===== config.mk =====
export PLATFORM = ihp-sg13g2
export DESIGN_NAME = uart_frame_monitor_flat
export DESIGN_NICKNAME = d
export VERILOG_FILES = /design/src/rtl/uart_mon_pkg.sv /design/src/rtl/uart_frame_monitor_if.sv /design/src/rtl/uart_mon_bit_timer.sv /design/src/rtl/uart_frame_monitor.sv /design/src/flat_wrapper.sv
export SDC_FILE = /design/constraint.sdc
export NUM_CORES = 1
export LEC_CHECK = 0
export BUFFER_PORTS_ARGS = -buffer_cell sg13g2_buf_2
export CELL_PAD_IN_SITES_DETAIL_PLACEMENT = 1
export CELL_PAD_IN_SITES_GLOBAL_PLACEMENT = 2
export CORE_MARGIN = 25
export CORE_UTILIZATION = 43
export CTS_CLUSTER_DIAMETER = 150
export DETAILED_ROUTE_END_ITERATION = 6
export GPL_TIMING_DRIVEN = 0
export HOLD_SLACK_MARGIN = 0.06
export PLACE_DENSITY_LB_ADDON = 0.1
export SLEW_MARGIN = 20
export SYNTH_ARGS = -nofsm -noshare
export SYNTH_HDL_FRONTEND = slang
export SYNTH_SLANG_ARGS = --single-unit

===== constraint.sdc =====
create_clock -name clk -period 1.8 [get_ports clk]
set_input_delay 0.18 -clock clk [delete_from_list [all_inputs] [get_ports clk]]
set_output_delay 0.18 -clock clk [all_outputs]
set_load 0.005 [all_outputs]

===== src/rtl/uart_mon_pkg.sv =====
// Shared types and helpers for the UART frame monitor: parity mode, FSM states, bit-period math.
package uart_mon_pkg;

  typedef enum logic [1:0] {
    PAR_NONE = 2'd0,
    PAR_EVEN = 2'd1,
    PAR_ODD  = 2'd2
  } parity_t;

  typedef enum logic [2:0] {
    ST_IDLE   = 3'd0,
    ST_START  = 3'd1,
    ST_DATA   = 3'd2,
    ST_PARITY = 3'd3,
    ST_STOP   = 3'd4
  } state_t;

  // Clocks per bit, rounded to nearest.
  function automatic int calc_cpb(input real clk_mhz, input int baud);
    return int'($rtoi(clk_mhz * 1.0e6 / real'(baud) + 0.5));
  endfunction

endpackage


===== src/rtl/uart_frame_monitor_if.sv =====
// Frame output port of the UART monitor: valid/ready handshake plus decoded data and error flags.
interface uart_frame_monitor_if #(
  parameter int DATA_BITS = 8
);
  logic                 out_valid;
  logic                 out_ready;
  logic [DATA_BITS-1:0] out_data;
  logic                 out_parity_err;
  logic                 out_frame_err;
  logic                 out_break;

  modport master (
    output out_valid, out_data, out_parity_err, out_frame_err, out_break,
    input  out_ready
  );

  modport slave (
    input  out_valid, out_data, out_parity_err, out_frame_err, out_break,
    output out_ready
  );
endinterface


===== src/rtl/uart_mon_bit_timer.sv =====
// Loadable down-counter; tick is high while the count sits at zero.
module uart_mon_bit_timer #(
  parameter int WIDTH = 10
) (
  input  logic             clk,
  input  logic             reset_n,
  input  logic             load,
  input  logic [WIDTH-1:0] load_val,
  output logic             tick
);
  logic [WIDTH-1:0] cnt_q;
  logic [WIDTH-1:0] cnt_d;

  // Next count: load wins, otherwise count down and hold at zero.
  always_comb begin
    if (load) begin
      cnt_d = load_val;
    end else if (cnt_q != {WIDTH{1'b0}}) begin
      cnt_d = cnt_q - WIDTH'(1);
    end else begin
      cnt_d = cnt_q;
    end
  end

  // Count register.
  always_ff @(posedge clk or negedge reset_n) begin
    if (!reset_n) begin
      cnt_q <= {WIDTH{1'b0}};
    end else begin
      cnt_q <= cnt_d;
    end
  end

  assign tick = (cnt_q == {WIDTH{1'b0}});
endmodule


===== src/rtl/uart_frame_monitor.sv =====
// UART receive-side frame monitor with glitch rejection, parity/framing/break flags and counters.
// Optional input synchroniser enabled by defining UART_MON_SYNC_EN.
module uart_frame_monitor
  import uart_mon_pkg::*;
#(
  parameter real     CLK_FREQ_MHZ = 100.0,
  parameter int      BAUD_RATE    = 115200,
  parameter int      DATA_BITS    = 8,
  parameter parity_t PARITY       = PAR_NONE,
  parameter int      STOP_BITS    = 1
) (
  input  logic                        clk,
  input  logic                        reset_n,
  input  logic                        uart_rx,
  uart_frame_monitor_if.master        out_if,
  output logic                        overrun,
  input  logic                        clr_overrun,
  output logic [15:0]                 frame_count,
  output logic [15:0]                 error_count
);
  localparam int CPB     = calc_cpb(CLK_FREQ_MHZ, BAUD_RATE);
  localparam int HALF    = CPB >> 1;
  localparam int CW      = (CPB > 1) ? $clog2(CPB) : 1;
  localparam bit HAS_PAR = (PARITY != PAR_NONE);

  function automatic logic par_mismatch(input logic [DATA_BITS-1:0] d, input logic p);
    return (PARITY == PAR_ODD) ? ~(^d ^ p) : (^d ^ p);
  endfunction

  logic rx_s;
`ifdef UART_MON_SYNC_EN
  logic [1:0] sync_q;
  logic [1:0] sync_d;

  // Two-flop synchroniser, idles high.
  always_comb begin
    sync_d = {sync_q[0], uart_rx};
  end

  // Synchroniser registers.
  always_ff @(posedge clk or negedge reset_n) begin
    if (!reset_n) begin
      sync_q <= 2'b11;
    end else begin
      sync_q <= sync_d;
    end
  end
  assign rx_s = sync_q[1];
`else
  assign rx_s = uart_rx;
`endif

  logic          tmr_load_s;
  logic [CW-1:0] tmr_val_s;
  logic          tmr_tick_s;

  uart_mon_bit_timer #(.WIDTH(CW)) u_timer (
    .clk      (clk),
    .reset_n  (reset_n),
    .load     (tmr_load_s),
    .load_val (tmr_val_s),
    .tick     (tmr_tick_s)
  );

  state_t               state_q, state_d;
  logic [3:0]           bit_idx_q, bit_idx_d;
  logic                 stop_idx_q, stop_idx_d;
  logic [DATA_BITS-1:0] shift_q, shift_d;
  logic                 par_bit_q, par_bit_d;
  logic                 par_err_q, par_err_d;
  logic                 frame_err_q, frame_err_d;
  logic                 first_stop_q, first_stop_d;
  logic                 done_q, done_d;
  logic                 rx_prev_q;
  logic                 start_s;

  logic                 out_valid_q, out_valid_d;
  logic [DATA_BITS-1:0] out_data_q, out_data_d;
  logic                 out_perr_q, out_perr_d;
  logic                 out_ferr_q, out_ferr_d;
  logic                 out_brk_q, out_brk_d;
  logic                 overrun_q, overrun_d;
  logic [15:0]          frame_count_q, frame_count_d;
  logic [15:0]          error_count_q, error_count_d;
  logic                 drop_s;

  assign start_s = rx_prev_q & ~rx_s;

  // Receive FSM: every sample point reloads the bit timer with a full bit period.
  always_comb begin
    state_d      = state_q;
    bit_idx_d    = bit_idx_q;
    stop_idx_d   = stop_idx_q;
    shift_d      = shift_q;
    par_bit_d    = par_bit_q;
    par_err_d    = par_err_q;
    frame_err_d  = frame_err_q;
    first_stop_d = first_stop_q;
    done_d       = 1'b0;
    tmr_load_s   = 1'b0;
    tmr_val_s    = CW'(CPB - 1);
    case (state_q)
      ST_IDLE: begin
        if (start_s) begin
          state_d    = ST_START;
          tmr_load_s = 1'b1;
          tmr_val_s  = CW'(HALF - 1);
        end else begin
          state_d = ST_IDLE;
        end
      end
      ST_START: begin
        if (!tmr_tick_s) begin
          state_d = ST_START;
        end else if (rx_s) begin
          state_d = ST_IDLE;
        end else begin
          state_d      = ST_DATA;
          tmr_load_s   = 1'b1;
          bit_idx_d    = 4'd0;
          stop_idx_d   = 1'b0;
          par_bit_d    = 1'b0;
          par_err_d    = 1'b0;
          frame_err_d  = 1'b0;
          first_stop_d = 1'b1;
        end
      end
      ST_DATA: begin
        if (tmr_tick_s) begin
          tmr_load_s = 1'b1;
          shift_d    = {rx_s, shift_q[DATA_BITS-1:1]};
          bit_idx_d  = bit_idx_q + 4'd1;
          if (bit_idx_q == 4'(DATA_BITS - 1)) begin
            state_d = HAS_PAR ? ST_PARITY : ST_STOP;
          end else begin
            state_d = ST_DATA;
          end
        end else begin
          state_d = ST_DATA;
        end
      end
      ST_PARITY: begin
        if (tmr_tick_s) begin
          tmr_load_s = 1'b1;
          par_bit_d  = rx_s;
          par_err_d  = par_mismatch(shift_q, rx_s);
          state_d    = ST_STOP;
        end else begin
          state_d = ST_PARITY;
        end
      end
      ST_STOP: begin
        if (tmr_tick_s) begin
          tmr_load_s = 1'b1;
          if (!rx_s) begin
            frame_err_d = 1'b1;
          end else begin
            frame_err_d = frame_err_q;
          end
          if (stop_idx_q == 1'b0) begin
            first_stop_d = rx_s;
          end else begin
            first_stop_d = first_stop_q;
          end
          // Leave as soon as the last stop bit is sampled so a back-to-back start is seen.
          if (stop_idx_q == 1'(STOP_BITS - 1)) begin
            state_d = ST_IDLE;
            done_d  = 1'b1;
          end else begin
            state_d    = ST_STOP;
            stop_idx_d = 1'b1;
          end
        end else begin
          state_d = ST_STOP;
        end
      end
      default: state_d = ST_IDLE;
    endcase
  end

  // Output register, handshake, overrun and counters.
  always_comb begin
    out_valid_d   = out_valid_q;
    out_data_d    = out_data_q;
    out_perr_d    = out_perr_q;
    out_ferr_d    = out_ferr_q;
    out_brk_d     = out_brk_q;
    frame_count_d = frame_count_q;
    error_count_d = error_count_q;
    drop_s        = 1'b0;
    if (done_q) begin
      frame_count_d = frame_count_q + 16'd1;
      if (par_err_q | frame_err_q) begin
        error_count_d = error_count_q + 16'd1;
      end else begin
        error_count_d = error_count_q;
      end
      if (!out_valid_q || out_if.out_ready) begin
        out_valid_d = 1'b1;
        out_data_d  = shift_q;
        out_perr_d  = par_err_q;
        out_ferr_d  = frame_err_q;
        out_brk_d   = (shift_q == {DATA_BITS{1'b0}}) && (!HAS_PAR || !par_bit_q) && !first_stop_q;
      end else begin
        drop_s = 1'b1;
      end
    end else if (out_valid_q && out_if.out_ready) begin
      out_valid_d = 1'b0;
    end else begin
      out_valid_d = out_valid_q;
    end
    if (drop_s) begin
      overrun_d = 1'b1;
    end else if (clr_overrun) begin
      overrun_d = 1'b0;
    end else begin
      overrun_d = overrun_q;
    end
  end

  // State, datapath and output registers.
  always_ff @(posedge clk or negedge reset_n) begin
    if (!reset_n) begin
      state_q       <= ST_IDLE;
      bit_idx_q     <= 4'd0;
      stop_idx_q    <= 1'b0;
      shift_q       <= {DATA_BITS{1'b0}};
      par_bit_q     <= 1'b0;
      par_err_q     <= 1'b0;
      frame_err_q   <= 1'b0;
      first_stop_q  <= 1'b1;
      done_q        <= 1'b0;
      rx_prev_q     <= 1'b1;
      out_valid_q   <= 1'b0;
      out_data_q    <= {DATA_BITS{1'b0}};
      out_perr_q    <= 1'b0;
      out_ferr_q    <= 1'b0;
      out_brk_q     <= 1'b0;
      overrun_q     <= 1'b0;
      frame_count_q <= 16'd0;
      error_count_q <= 16'd0;
    end else begin
      state_q       <= state_d;
      bit_idx_q     <= bit_idx_d;
      stop_idx_q    <= stop_idx_d;
      shift_q       <= shift_d;
      par_bit_q     <= par_bit_d;
      par_err_q     <= par_err_d;
      frame_err_q   <= frame_err_d;
      first_stop_q  <= first_stop_d;
      done_q        <= done_d;
      rx_prev_q     <= rx_s;
      out_valid_q   <= out_valid_d;
      out_data_q    <= out_data_d;
      out_perr_q    <= out_perr_d;
      out_ferr_q    <= out_ferr_d;
      out_brk_q     <= out_brk_d;
      overrun_q     <= overrun_d;
      frame_count_q <= frame_count_d;
      error_count_q <= error_count_d;
    end
  end

  assign out_if.out_valid      = out_valid_q;
  assign out_if.out_data       = out_data_q;
  assign out_if.out_parity_err = out_perr_q;
  assign out_if.out_frame_err  = out_ferr_q;
  assign out_if.out_break      = out_brk_q;
  assign overrun               = overrun_q;
  assign frame_count           = frame_count_q;
  assign error_count           = error_count_q;
endmodule


===== src/flat_wrapper.sv =====
// flat-port wrapper written by rule: the top's interface ports become plain ports
module uart_frame_monitor_flat import uart_mon_pkg::*;
#(
  parameter real     CLK_FREQ_MHZ = 100.0,
  parameter int      BAUD_RATE    = 115200,
  parameter int      DATA_BITS    = 8,
  parameter parity_t PARITY       = PAR_NONE,
  parameter int      STOP_BITS    = 1
)
  (clk, reset_n, uart_rx, overrun, clr_overrun, frame_count, error_count, out_if_out_valid, out_if_out_data, out_if_out_parity_err, out_if_out_frame_err, out_if_out_break, out_if_out_ready);
  uart_frame_monitor_if #(.DATA_BITS(DATA_BITS)) out_if_i ();
  input  logic clk;
  input  logic reset_n;
  input  logic uart_rx;
  output logic overrun;
  input  logic clr_overrun;
  output logic [15:0] frame_count;
  output logic [15:0] error_count;
  output wire logic [$bits(out_if_i.out_valid)-1:0] out_if_out_valid;
  output wire logic [$bits(out_if_i.out_data)-1:0] out_if_out_data;
  output wire logic [$bits(out_if_i.out_parity_err)-1:0] out_if_out_parity_err;
  output wire logic [$bits(out_if_i.out_frame_err)-1:0] out_if_out_frame_err;
  output wire logic [$bits(out_if_i.out_break)-1:0] out_if_out_break;
  input wire logic [$bits(out_if_i.out_ready)-1:0] out_if_out_ready;
  assign out_if_out_valid = out_if_i.out_valid;
  assign out_if_out_data = out_if_i.out_data;
  assign out_if_out_parity_err = out_if_i.out_parity_err;
  assign out_if_out_frame_err = out_if_i.out_frame_err;
  assign out_if_out_break = out_if_i.out_break;
  assign out_if_i.out_ready = out_if_out_ready;
  uart_frame_monitor #(.CLK_FREQ_MHZ(CLK_FREQ_MHZ), .BAUD_RATE(BAUD_RATE), .DATA_BITS(DATA_BITS), .PARITY(PARITY), .STOP_BITS(STOP_BITS)) u_core (.clk(clk), .reset_n(reset_n), .uart_rx(uart_rx), .out_if(out_if_i), .overrun(overrun), .clr_overrun(clr_overrun), .frame_count(frame_count), .error_count(error_count));
endmodule

==> reports/summary.txt, run 1 <==
Die Area: 28400 um^2
post-route total power: 3.37 mW
commonest cells in the netlist: dfrbpq_1 (75), xnor2_1 (33), nand2_1 (26), mux2_1 (20), o21ai_1 (17)
synthesis-to-finish area growth: 17.0%
DR WL/cell: 28.8 um
Switching Share: 13.8%
CP arrival: 1.87 ns
DRT iter0 DRCs: 115
CP max FO: 8
Vias: 2292
end-of-flow core utilization: 53.0%
final setup fails: 0
share of cells above drive strength 1: 19.3%
CP Capture Type: register
worst vdd ir: 10800 uV
Final min period: 1.67 ns
Seq pwr share: 65.7%
Placer Congestion: 0.520
Num Clock Sinks: 75
well tap count: 0
max-fanout violation count: 1
RSZ-0062 raised after global routing: no
grt ovf: 0
register area: 3670 um^2
Synth area leaders: dfrbpq_1 (61%), xnor2_1 (7.9%), mux2_1 (6.0%)
pin count of the biggest net entering global routing: 17
antenna diode count: 0
status: finished with violations
Clock Latency Late Sink: 0.33 ns
Finished Cell Area: 7060 um^2
post-route insts no fill: 378
Core Area: 13300 um^2
Die X: 168 um
buffers added on ports: 49
drt total wl: 10.9 mm
critical path required time: 2.00 ns
Mapped Cells: 286
Internal Power: 2.90 mW
ys flop type: dfrbpq_1
WS Path Type: register to register
syn_nets: 291
synth unique cells: 27
CTS tree: done
CTS clk-pin slew, worst paths: 0.03 ns
Startpoint Class: register
simple-gate portion of the synthesized area: 15.5%
Mapped Avg Cell Area: 21.1 um^2
clock buffer depth: 2
flops & latches, synth: 75
first-pass GRT wire length: 17.0 mm
vias in the first global route: 2517
xor/xnor cell area share of the yosys netlist: 11.3%
initial antenna violation count: 0
row cnt: 30
count leader, synth: dfrbpq_1
H-tree Lvls: 4
compound-gate portion of the synthesized area: 4.15%
warnings from Yosys: 1
final max-slew violation count: 0
drt pass-1 iters: 4
MaxCap Viol Count: 0
GRT Total Usage: 5.33%
Hold WC Path Type: input port to register
Synth top area share: 60.9%
final hold vios: 0
PD cells: 477 nW/um^2
Logic pwr share: 1.1%
worst setup margin: 0.128 ns
clock power share: 33.1%
synthesized area: 6030 um^2
headroom to the max-slew limit: 88.1%
P_leak: 404 nW
clk_skew: 0.00409 ns
Psw: 0.466 mW
Nets: 380
Die Ht: 168 um
largest family of logic cells by synthesized area: simple AND/OR/NAND/NOR gates
number of nets with antenna violations after routing: 0
measured slew at the worst slew-check pin: 0.299 ns
hold slack: 0.0819 ns
area leader, netlist: dfrbpq_1
Root Driver: buf_4
# DRC: 0
failing checks: max-fanout violations
post-synthesis sequential area ratio: 60.9%
DP HPWL: 8.18 mm
Final Cycle Share: 92.9%
DP Cell Count: 354
vias per cell: 6.06
num ports: 50
initial core utilization: 45.3%
Multi-input gate area: 2230 um^2
multiplexer area fraction after synthesis: 6.01%
Placed Area: 6620 um^2
CTS Buf Count: 17
Max Freq: 598 MHz
fillers: 829
Setup WS pre-CTS: 0.0960 ns
total negative slack: 0 ns
critical path: stages (launching register included):
cell and delay, ns:
dfrbpq_1 0.22, or4_1 0.32, nor4_2 0.22, buf_8 0.14
buf_2 0.13, buf_2 0.12, buf_1 0.19, nand3b_1 0.13
a22oi_1 0.09
power by group through the flow:
stage	Clock, mW	Sequential (mW)	Combinational [mW]
floorplan	0	2.24	0.00402
global placement	0	2.24	0.0291
detailed placement	0	2.24	0.0375
CTS	1.15	2.21	0.0390
global route	1.21	2.21	0.0426
finish	1.12	2.21	0.0382
cell type report:
type | count | area share [%]
buffer | 7 | 1.10
clock buffer | 17 | 5.55
clock inverter | 5 | 0.385
inverter | 10 | 0.771
multi-input combinational | 194 | 31.6
sequential | 75 | 52.0
timing repair buffer | 70 | 8.61
flip-flops by register name, indices dropped and copies added, names as in the netlist:
signal                        count
u_core.shift_q                    8
u_core.out_if.out_frame_err       1
u_core.out_if.out_parity_err      1
u_core.out_if.out_valid           1
u_core.out_if.out_data            8
u_core.out_if.out_break           1
u_core.overrun                    1
u_core.bit_idx_q                  4
u_core.par_err_q                  1
u_core.frame_err_q                1
u_core.rx_prev_q                  1
u_core.done_q                     1
u_core.state_q                    3
u_core.first_stop_q               1
u_core.u_timer.cnt_q             10
u_core.frame_count               16
u_core.error_count               16
cells by family after synthesis:
kind of cell,after synthesis
AO/OA/AOI/OAI,26
XOR/XNOR,47
buffers and inverters,17
flip-flops,75
multiplexers,20
AND/OR/NAND/NOR,101
path summary, 6_finish.rpt:
kind                       slack [ns]  depth (start not counted)                    start                     end
setup reg to reg                 0.13                          8  u_core.u_timer.cnt_q[0]      u_core.frame_err_q
min in group asynchronous        0.19                          2                  reset_n   u_core.frame_count[1]
hold reg to reg                  0.28                          1   u_core.error_count[15]  u_core.error_count[15]
hold / removal                   0.08                          2                  uart_rx        u_core.rx_prev_q
setup / recovery                 0.13                          8  u_core.u_timer.cnt_q[0]      u_core.frame_err_q
max in group asynchronous        0.97                          4                  reset_n   u_core.frame_count[8]
placed cells by master (no fill, tap or decap):
cell type	Yosys	final
buf_4	1	2
buf_2	2	52
xor2_1	14	14
a21oi_1	5	5
a221oi_1	2	2
dfrbpq_1	75	75
nand3b_1	2	2
and3_1	3	3
inv_1	10	15
nand2b_1	9	9
buf_8	1	17
and4_1	2	2
buf_1	3	22
nor4_2	2	2
o21ai_1	17	17
a22oi_1	2	2
dlygate4sd3_1	0	1
or4_1	2	2
mux2_1	20	20
nor4_1	3	3
nand4_1	9	9
and2_1	6	6
nor3_1	6	6
nand2_1	26	26
nor2b_1	3	3
nand3_1	15	15
xnor2_1	33	33
nor2_1	13	13
metal layers:
metal,GRT usage (%),up-vias,routed length (um)
Metal5,0,-,6
Metal4,0,2,32
Metal1,-,1221,-
Metal3,8.48,13,4870
Metal2,13.4,1056,5960
repair_timing:
item	in CTS	in global routing
hold buffers	1	0
endpoints found under the setup margin	0	10
hold endpoints to repair	1	0
setup buffers	0	1
resized for setup	0	1
No activity file was read; power rests on OpenSTA's default activity.
==> run 2: changes to the inputs <==
--- a/config.mk
+++ b/config.mk
@@ -5,7 +5,7 @@
 export SDC_FILE = /design/constraint.sdc
 export NUM_CORES = 1
 export LEC_CHECK = 0
-export BUFFER_PORTS_ARGS = -buffer_cell sg13g2_buf_2
+export BUFFER_PORTS_ARGS = -buffer_cell sg13g2_buf_1
 export CELL_PAD_IN_SITES_DETAIL_PLACEMENT = 1
 export CELL_PAD_IN_SITES_GLOBAL_PLACEMENT = 2
 export CORE_MARGIN = 25
==> run 2 against run 1 <==
Against the previous run:
- the flow still finishes with violations (max-fanout violations)
- register-to-register slack better by 0.03 ns
- setup slack better by 0.032 ns
- via count down 1.9%
- utilization down 0.72 points
- non-clock buffer count down 1
- routed wire length down 5.9%
- final area down 1.4%
- combinational power down 4%
- power about the same
- maximum frequency up 1.9%
- die area unchanged
- clock skew down 0.0011 ns
- largest power group unchanged
- highest routed layer is now Metal4
==> reports/summary.txt, run 2 (synthesis gave the netlist of run 1 again) <==
critical path required time: 2.01 ns (about the same)
H-tree Lvls: 4 (unchanged)
failing checks: max-fanout violations
post-route insts no fill: 377 (-0.26%)
Max Freq: 610 MHz (+1.9%)
Die Area: 28400 um^2 (unchanged)
clk_skew: 0.00302 ns (-0.00107 ns)
Root Driver: buf_4
clock buffer depth: 2 (unchanged)
final hold vios: 0 (unchanged)
initial core utilization: 45.3% (unchanged)
worst setup margin: 0.159 ns (+0.0319 ns)
final setup fails: 0 (unchanged)
CTS Buf Count: 17 (unchanged)
Vias: 2249 (-1.9%)
number of nets with antenna violations after routing: 0 (unchanged)
DP HPWL: 7.92 mm (-3.3%)
worst vdd ir: 7450 uV (-31%)
commonest non-fill, non-tap cell in the layout: dfrbpq_1
DR WL Metal3: 4.63 mm (-4.9%)
final max-slew violation count: 0 (unchanged)
Final Cycle Share: 91.1% (-1.8 points)
share of cells above drive strength 1: 6.37% (-13 points)
commonest non-fill, non-tap cells in the layout: dfrbpq_1 (75), buf_1 (70), xnor2_1 (33)
drt pass-1 iters: 4 (unchanged)
Die Ht: 168 um (unchanged)
RSZ-0062 raised after global routing: no
synthesis-to-finish area growth: 15.4%
DRT Metal2 WL: 5.57 mm (-6.5%)
Hold WC Path Type: input port to register
Logic pwr share: 1.1% (about the same)
Core Area: 13300 um^2 (unchanged)
max-fanout violation count: 1 (unchanged)
CTS tree: done
Critical-path top delay cell: or4_1
grt ovf: 0 (unchanged)
CP max stage delay: 0.30 ns (-0.02 ns)
DR WL/cell: 27.1 um (-5.7%)
hold slack: 0.0964 ns (+0.0145 ns)
buffers added on ports: 49 (unchanged)
vias in the first global route: 2519 (+0.079%)
pin count of the biggest net entering global routing: 17 (unchanged)
drt total wl: 10.2 mm (-5.9%)
Seq pwr share: 65.8% (about the same)
antenna diode count: 0 (unchanged)
Switching Share: 13.8% (-0.045 points)
status: finished with violations
Die X: 168 um (unchanged)
# DRC: 0 (unchanged)
P_leak: 404 nW (about the same)
clock power share: 33.1% (about the same)
Metal4 WL: 20 um (-38%)
crit path buf inv count: 4 (unchanged)
cell family with most CP delay: buffers and inverters
DP Cell Count: 354 (unchanged)
Startpoint Class: register
DRT iter0 DRCs: 90 (-22%)
vias per cell: 5.97 (-1.6%)
CTS clk-pin slew, worst paths: 0.03 ns (about the same)
measured slew at the worst slew-check pin: 0.302 ns (+0.00214 ns)
CP arrival: 1.85 ns (-0.02 ns)
initial antenna violation count: 0 (unchanged)
num ports: 50 (unchanged)
most used cell, CP: buf_1
row cnt: 30 (unchanged)
Psw: 0.464 mW (-0.40%)
GRT Total Usage: 5.14% (-0.19 points)
Placer Congestion: 0.519 (-0.27%)
CP max FO: 8 (unchanged)
headroom to the max-slew limit: 88.0% (about the same)
Final min period: 1.64 ns (-0.0319 ns)
Num Clock Sinks: 75 (unchanged)
post-route total power: 3.37 mW (about the same)
well tap count: 0 (unchanged)
Clock Latency Late Sink: 0.33 ns (about the same)
MaxCap Viol Count: 0 (unchanged)
PD cells: 483 nW/um^2 (+1.3%)
Setup WS pre-CTS: 0.113 ns (+0.0169 ns)
first-pass GRT wire length: 16.5 mm (-3.3%)
WS Path Type: register to register
Nets: 379 (-0.26%)
CP Capture Type: register
crit-path cells: or4_1 > nor4_2 > buf_8 > buf_1 > nand2_1 > buf_4 > buf_1 > mux2_1
Internal Power: 2.90 mW (about the same)
==> run 2: path summary, 6_finish.rpt <==
| check | slack (ns) | cells past startpoint | startpoint | endpoint |
|---|---|---|---|---|
| setup / recovery | 0.16 | 8 | u_core.u_timer.cnt_q[0] | u_core.shift_q[4] |
| hold / removal | 0.1 | 3 | out_if_out_ready | u_core.out_if.out_valid |
| setup reg to reg | 0.16 | 8 | u_core.u_timer.cnt_q[0] | u_core.shift_q[4] |
| hold reg to reg | 0.28 | 1 | u_core.error_count[15] | u_core.error_count[15] |
| max in group asynchronous | 0.95 | 4 | reset_n | u_core.u_timer.cnt_q[7] |
| min in group asynchronous | 0.24 | 2 | reset_n | u_core.shift_q[3] |
==> run 2: final cells by class <==
type                       instances  area [um^2]
timing repair buffer              69          512
sequential                        75         3670
buffer                             7         78.0
multi-input combinational        194         2230
clock inverter                     5         27.2
fill                             847         6370
clock buffer                      17          392
inverter                          10         54.4
==> run 2: stage by stage <==
| step | utilization [%] | instance area (um^2) | TNS (ns) |
|---|---|---|---|
| finish | 52.2 | 6970 | 0 |
| detailed placement | 49.0 | 6530 | 0 |
| floorplan | - | 6030 | 0 |
| global route | 52.2 | 6970 | 0 |
| CTS | 52.2 | 6960 | 0 |
| global placement | 47.9 | 6390 | -31.34 |
==> run 2: timing repair <==
| item | CTS | global route |
|---|---|---|
| hold buffers | 1 | 0 |
| endpoints found under the hold margin | 1 | 0 |
| endpoints found under the setup margin | 0 | 7 |
| setup buffers | 0 | 0 |
| resized for setup | 0 | 1 |
==> run 2: worst register-to-register path, stage by stage, from the launching register on <==
cell and delay, ns:
dfrbpq_1 0.21, or4_1 0.30, nor4_2 0.18, buf_8 0.13
buf_1 0.17, nand2_1 0.09, buf_4 0.10, buf_1 0.17
mux2_1 0.17
==> run 2: layer usage <==
layer | GRT usage, % | vias to the layer above | part of all wire [%]
Metal5 | 0 | - | 0
Metal4 | 0 | 0 | 0.20
Metal3 | 8.31 | 6 | 45
Metal2 | 12.7 | 1027 | 54
Metal1 | - | 1216 | -
==> run 2: power groups by stage <==
stage                     clock network, mW  logic [mW]  registers (mW)
final                                  1.11      0.0365            2.21
after global routing                   1.21      0.0407            2.21
after CTS                              1.14      0.0375            2.21
after detailed placement                  0      0.0361            2.24
after global placement                    0      0.0282            2.24
after floorplan                           0     0.00402            2.24
==> run 3: changes to the inputs <==
--- a/config.mk
+++ b/config.mk
@@ -8,6 +8,7 @@
 export BUFFER_PORTS_ARGS = -buffer_cell sg13g2_buf_1
 export CELL_PAD_IN_SITES_DETAIL_PLACEMENT = 1
 export CELL_PAD_IN_SITES_GLOBAL_PLACEMENT = 2
+export CORE_ASPECT_RATIO = 1.5
 export CORE_MARGIN = 25
 export CORE_UTILIZATION = 43
 export CTS_CLUSTER_DIAMETER = 150
@@ -15,7 +16,7 @@
 export GPL_TIMING_DRIVEN = 0
 export HOLD_SLACK_MARGIN = 0.06
 export PLACE_DENSITY_LB_ADDON = 0.1
-export SLEW_MARGIN = 20
+export SLEW_MARGIN = 10
 export SYNTH_ARGS = -nofsm -noshare
 export SYNTH_HDL_FRONTEND = slang
 export SYNTH_SLANG_ARGS = --single-unit
==> run 3 against run 2 <==
Against the previous run:
- the run still ends with max-fanout violations unresolved
- power grew 23%
- final area is 4.9% higher
- sequential share of layout area decreased by 2.5 points
- maximum frequency shrank 1.5%
- global-route usage is 0.33 points higher
- setup slack worse by 0.026 ns
- largest power group unchanged
==> reports/summary.txt, run 3 (synthesis gave the netlist of run 1 again) <==
initial core utilization: 44.9% (-0.31 points)
clk_skew: 0.00298 ns (-0.0000427 ns)
Final min period: 1.67 ns (+0.0257 ns)
R2R Setup Slk: 0.13 ns (-0.03 ns)
MaxCap Viol Count: 0 (unchanged)
clock buffer depth: 2 (unchanged)
row cnt: 37 (+23%)
failing checks: max-fanout violations
commonest non-fill, non-tap cell in the layout: dfrbpq_1
final hold vios: 0 (unchanged)
Critical-path top delay cell: or4_1
DP HPWL: 8.49 mm (+7.3%)
post-CTS resize count: 0 (unchanged)
Die X: 147 um (-13%)
Num Clock Sinks: 75 (unchanged)
# DRC: 0 (unchanged)
Crit Reg-Reg Startpoint: u_core.u_timer.cnt_q[0]
well tap count: 0 (unchanged)
critical path required time: 1.97 ns (-0.04 ns)
Core Area: 13400 um^2 (+0.68%)
RSZ-0062 raised after global routing: no
CP Capture Type: register
buffers added on ports: 49 (unchanged)
Max Freq: 600 MHz (-1.5%)
vias per cell: 6.04 (+1.2%)
Metal4 WL: 89 um (+350%)
grt ovf: 0 (unchanged)
final max-slew violation count: 0 (unchanged)
CTS Buf Count: 17 (unchanged)
pin count of the biggest net entering global routing: 17 (unchanged)
CTS tree: done
CP max FO: 8 (unchanged)
drt total wl: 11.0 mm (+7.4%)
vias in the first global route: 2443 (-3.0%)
total negative slack: 0 ns (unchanged)
P_leak: 402 nW (-0.52%)
drt pass-1 iters: 4 (unchanged)
num ports: 50 (unchanged)
final setup fails: 0 (unchanged)
Root Driver: buf_8
GRT Total Usage: 5.46% (+0.33 points)
Placed Area: 6530 um^2 (unchanged)
Die Area: 28600 um^2 (+0.86%)
DRT Metal2 WL: 6.48 mm (+16%)
Vias: 2270 (+0.93%)
initial antenna violation count: 0 (unchanged)
Hold WC Path Type: input port to register
CTS clk-pin slew, worst paths: 0.03 ns (about the same)
Final Cycle Share: 92.6% (+1.4 points)
Die Ht: 195 um (+16%)
Clock Latency Late Sink: 0.29 ns (-0.04 ns)
WS Path Type: register to register
DR WL Metal3: 4.41 mm (-4.9%)
crit-path cells: or4_1 > nor4_2 > buf_8 > buf_1 > nand2_1 > buf_4 > buf_1 > mux2_1
min-delay src: clr_overrun
CP arrival: 1.84 ns (about the same)
PD cells: 565 nW/um^2 (+17%)
headroom to the max-slew limit: 86.2% (-1.7 points)
number of nets with antenna violations after routing: 0 (unchanged)
max-fanout violation count: 1 (unchanged)
CTS Hold Bufs: 0 (-1)
DRT iter0 DRCs: 89 (-1.1%)
commonest non-fill, non-tap cells in the layout: dfrbpq_1 (75), buf_1 (71), xnor2_1 (33)
Finished Cell Area: 7300 um^2 (+4.9%)
share of cells above drive strength 1: 6.12% (-0.25 points)
H-tree Lvls: 4 (unchanged)
Startpoint Class: register
Placer Congestion: 0.533 (+2.6%)
worst vdd ir: 3390 uV (-55%)
first-pass GRT wire length: 17.1 mm (+3.6%)
CP startpoint: u_core.u_timer.cnt_q[0]
Nets: 378 (-0.26%)
measured slew at the worst slew-check pin: 0.345 ns (+0.0433 ns)
CP max stage delay: 0.31 ns (about the same)
status: finished with violations
synthesis-to-finish area growth: 21.0%
Post-CTS Setup Bufs: 0 (unchanged)
antenna diode count: 0 (unchanged)
DR WL/cell: 29.2 um (+7.7%)
most used cell, CP: buf_1
## run 3: final cells by class
class	count	area, um^2
inverters	10	54.4
multi-input cells	194	2230
fillers	823	6120
clock inverters	5	27.2
flip-flops and latches	75	3670
repair buffers	68	494
clock buffers	17	749
plain buffers	7	78.0
## run 3: metrics by stage
stage / util, % / hold WS (ns) / std cells / power, mW / setup WS, ns
final: 54.4 / 0.0925 / 376 / 4.13 / 0.134
after global routing: 54.4 / 0.0783 / 376 / 4.24 / 0.00177
after CTS: 54.4 / 0.0811 / 376 / 4.16 / 0.0958
after detailed placement: 48.6 / 0.272 / 354 / 2.27 / 0.112
after global placement: 47.6 / 0.270 / 335 / 2.27 / -0.438
after floorplan: - / 0.257 / 286 / 2.24 / 0.603
## run 3: critical path: cells and delay by family, from the launching register on
kind | cells | cell delay, ns
DFF | 1 | 0.21
and+or+nand+nor | 3 | 0.61
buffers and inverters | 4 | 0.55
muxes | 1 | 0.17
## run 3: worst paths after layout
| check | endpoint | cells past startpoint |
|---|---|---|
| setup / recovery | u_core.shift_q[1] | 8 |
| hold / removal | u_core.overrun | 3 |
| setup reg to reg | u_core.shift_q[1] | 8 |
| hold reg to reg | u_core.frame_count[15] | 1 |
| max in group asynchronous | u_core.out_if.out_data[0] | 4 |
| min in group asynchronous | u_core.out_if.out_valid | 3 |
## run 3: power breakdown
group / internal, mW / switching, mW
combinational: 0.00851 / 0.0261
clock: 1.34 / 0.541
sequential: 2.22 / 0.000249
## run 3: metal layers
metal   share of wire, %  vias up  track usage, %
Metal5                 0        -               0
Metal1                 -     1223               -
Metal4              0.81        0           0.110
Metal2                59     1035            14.8
Metal3                40       12            7.76
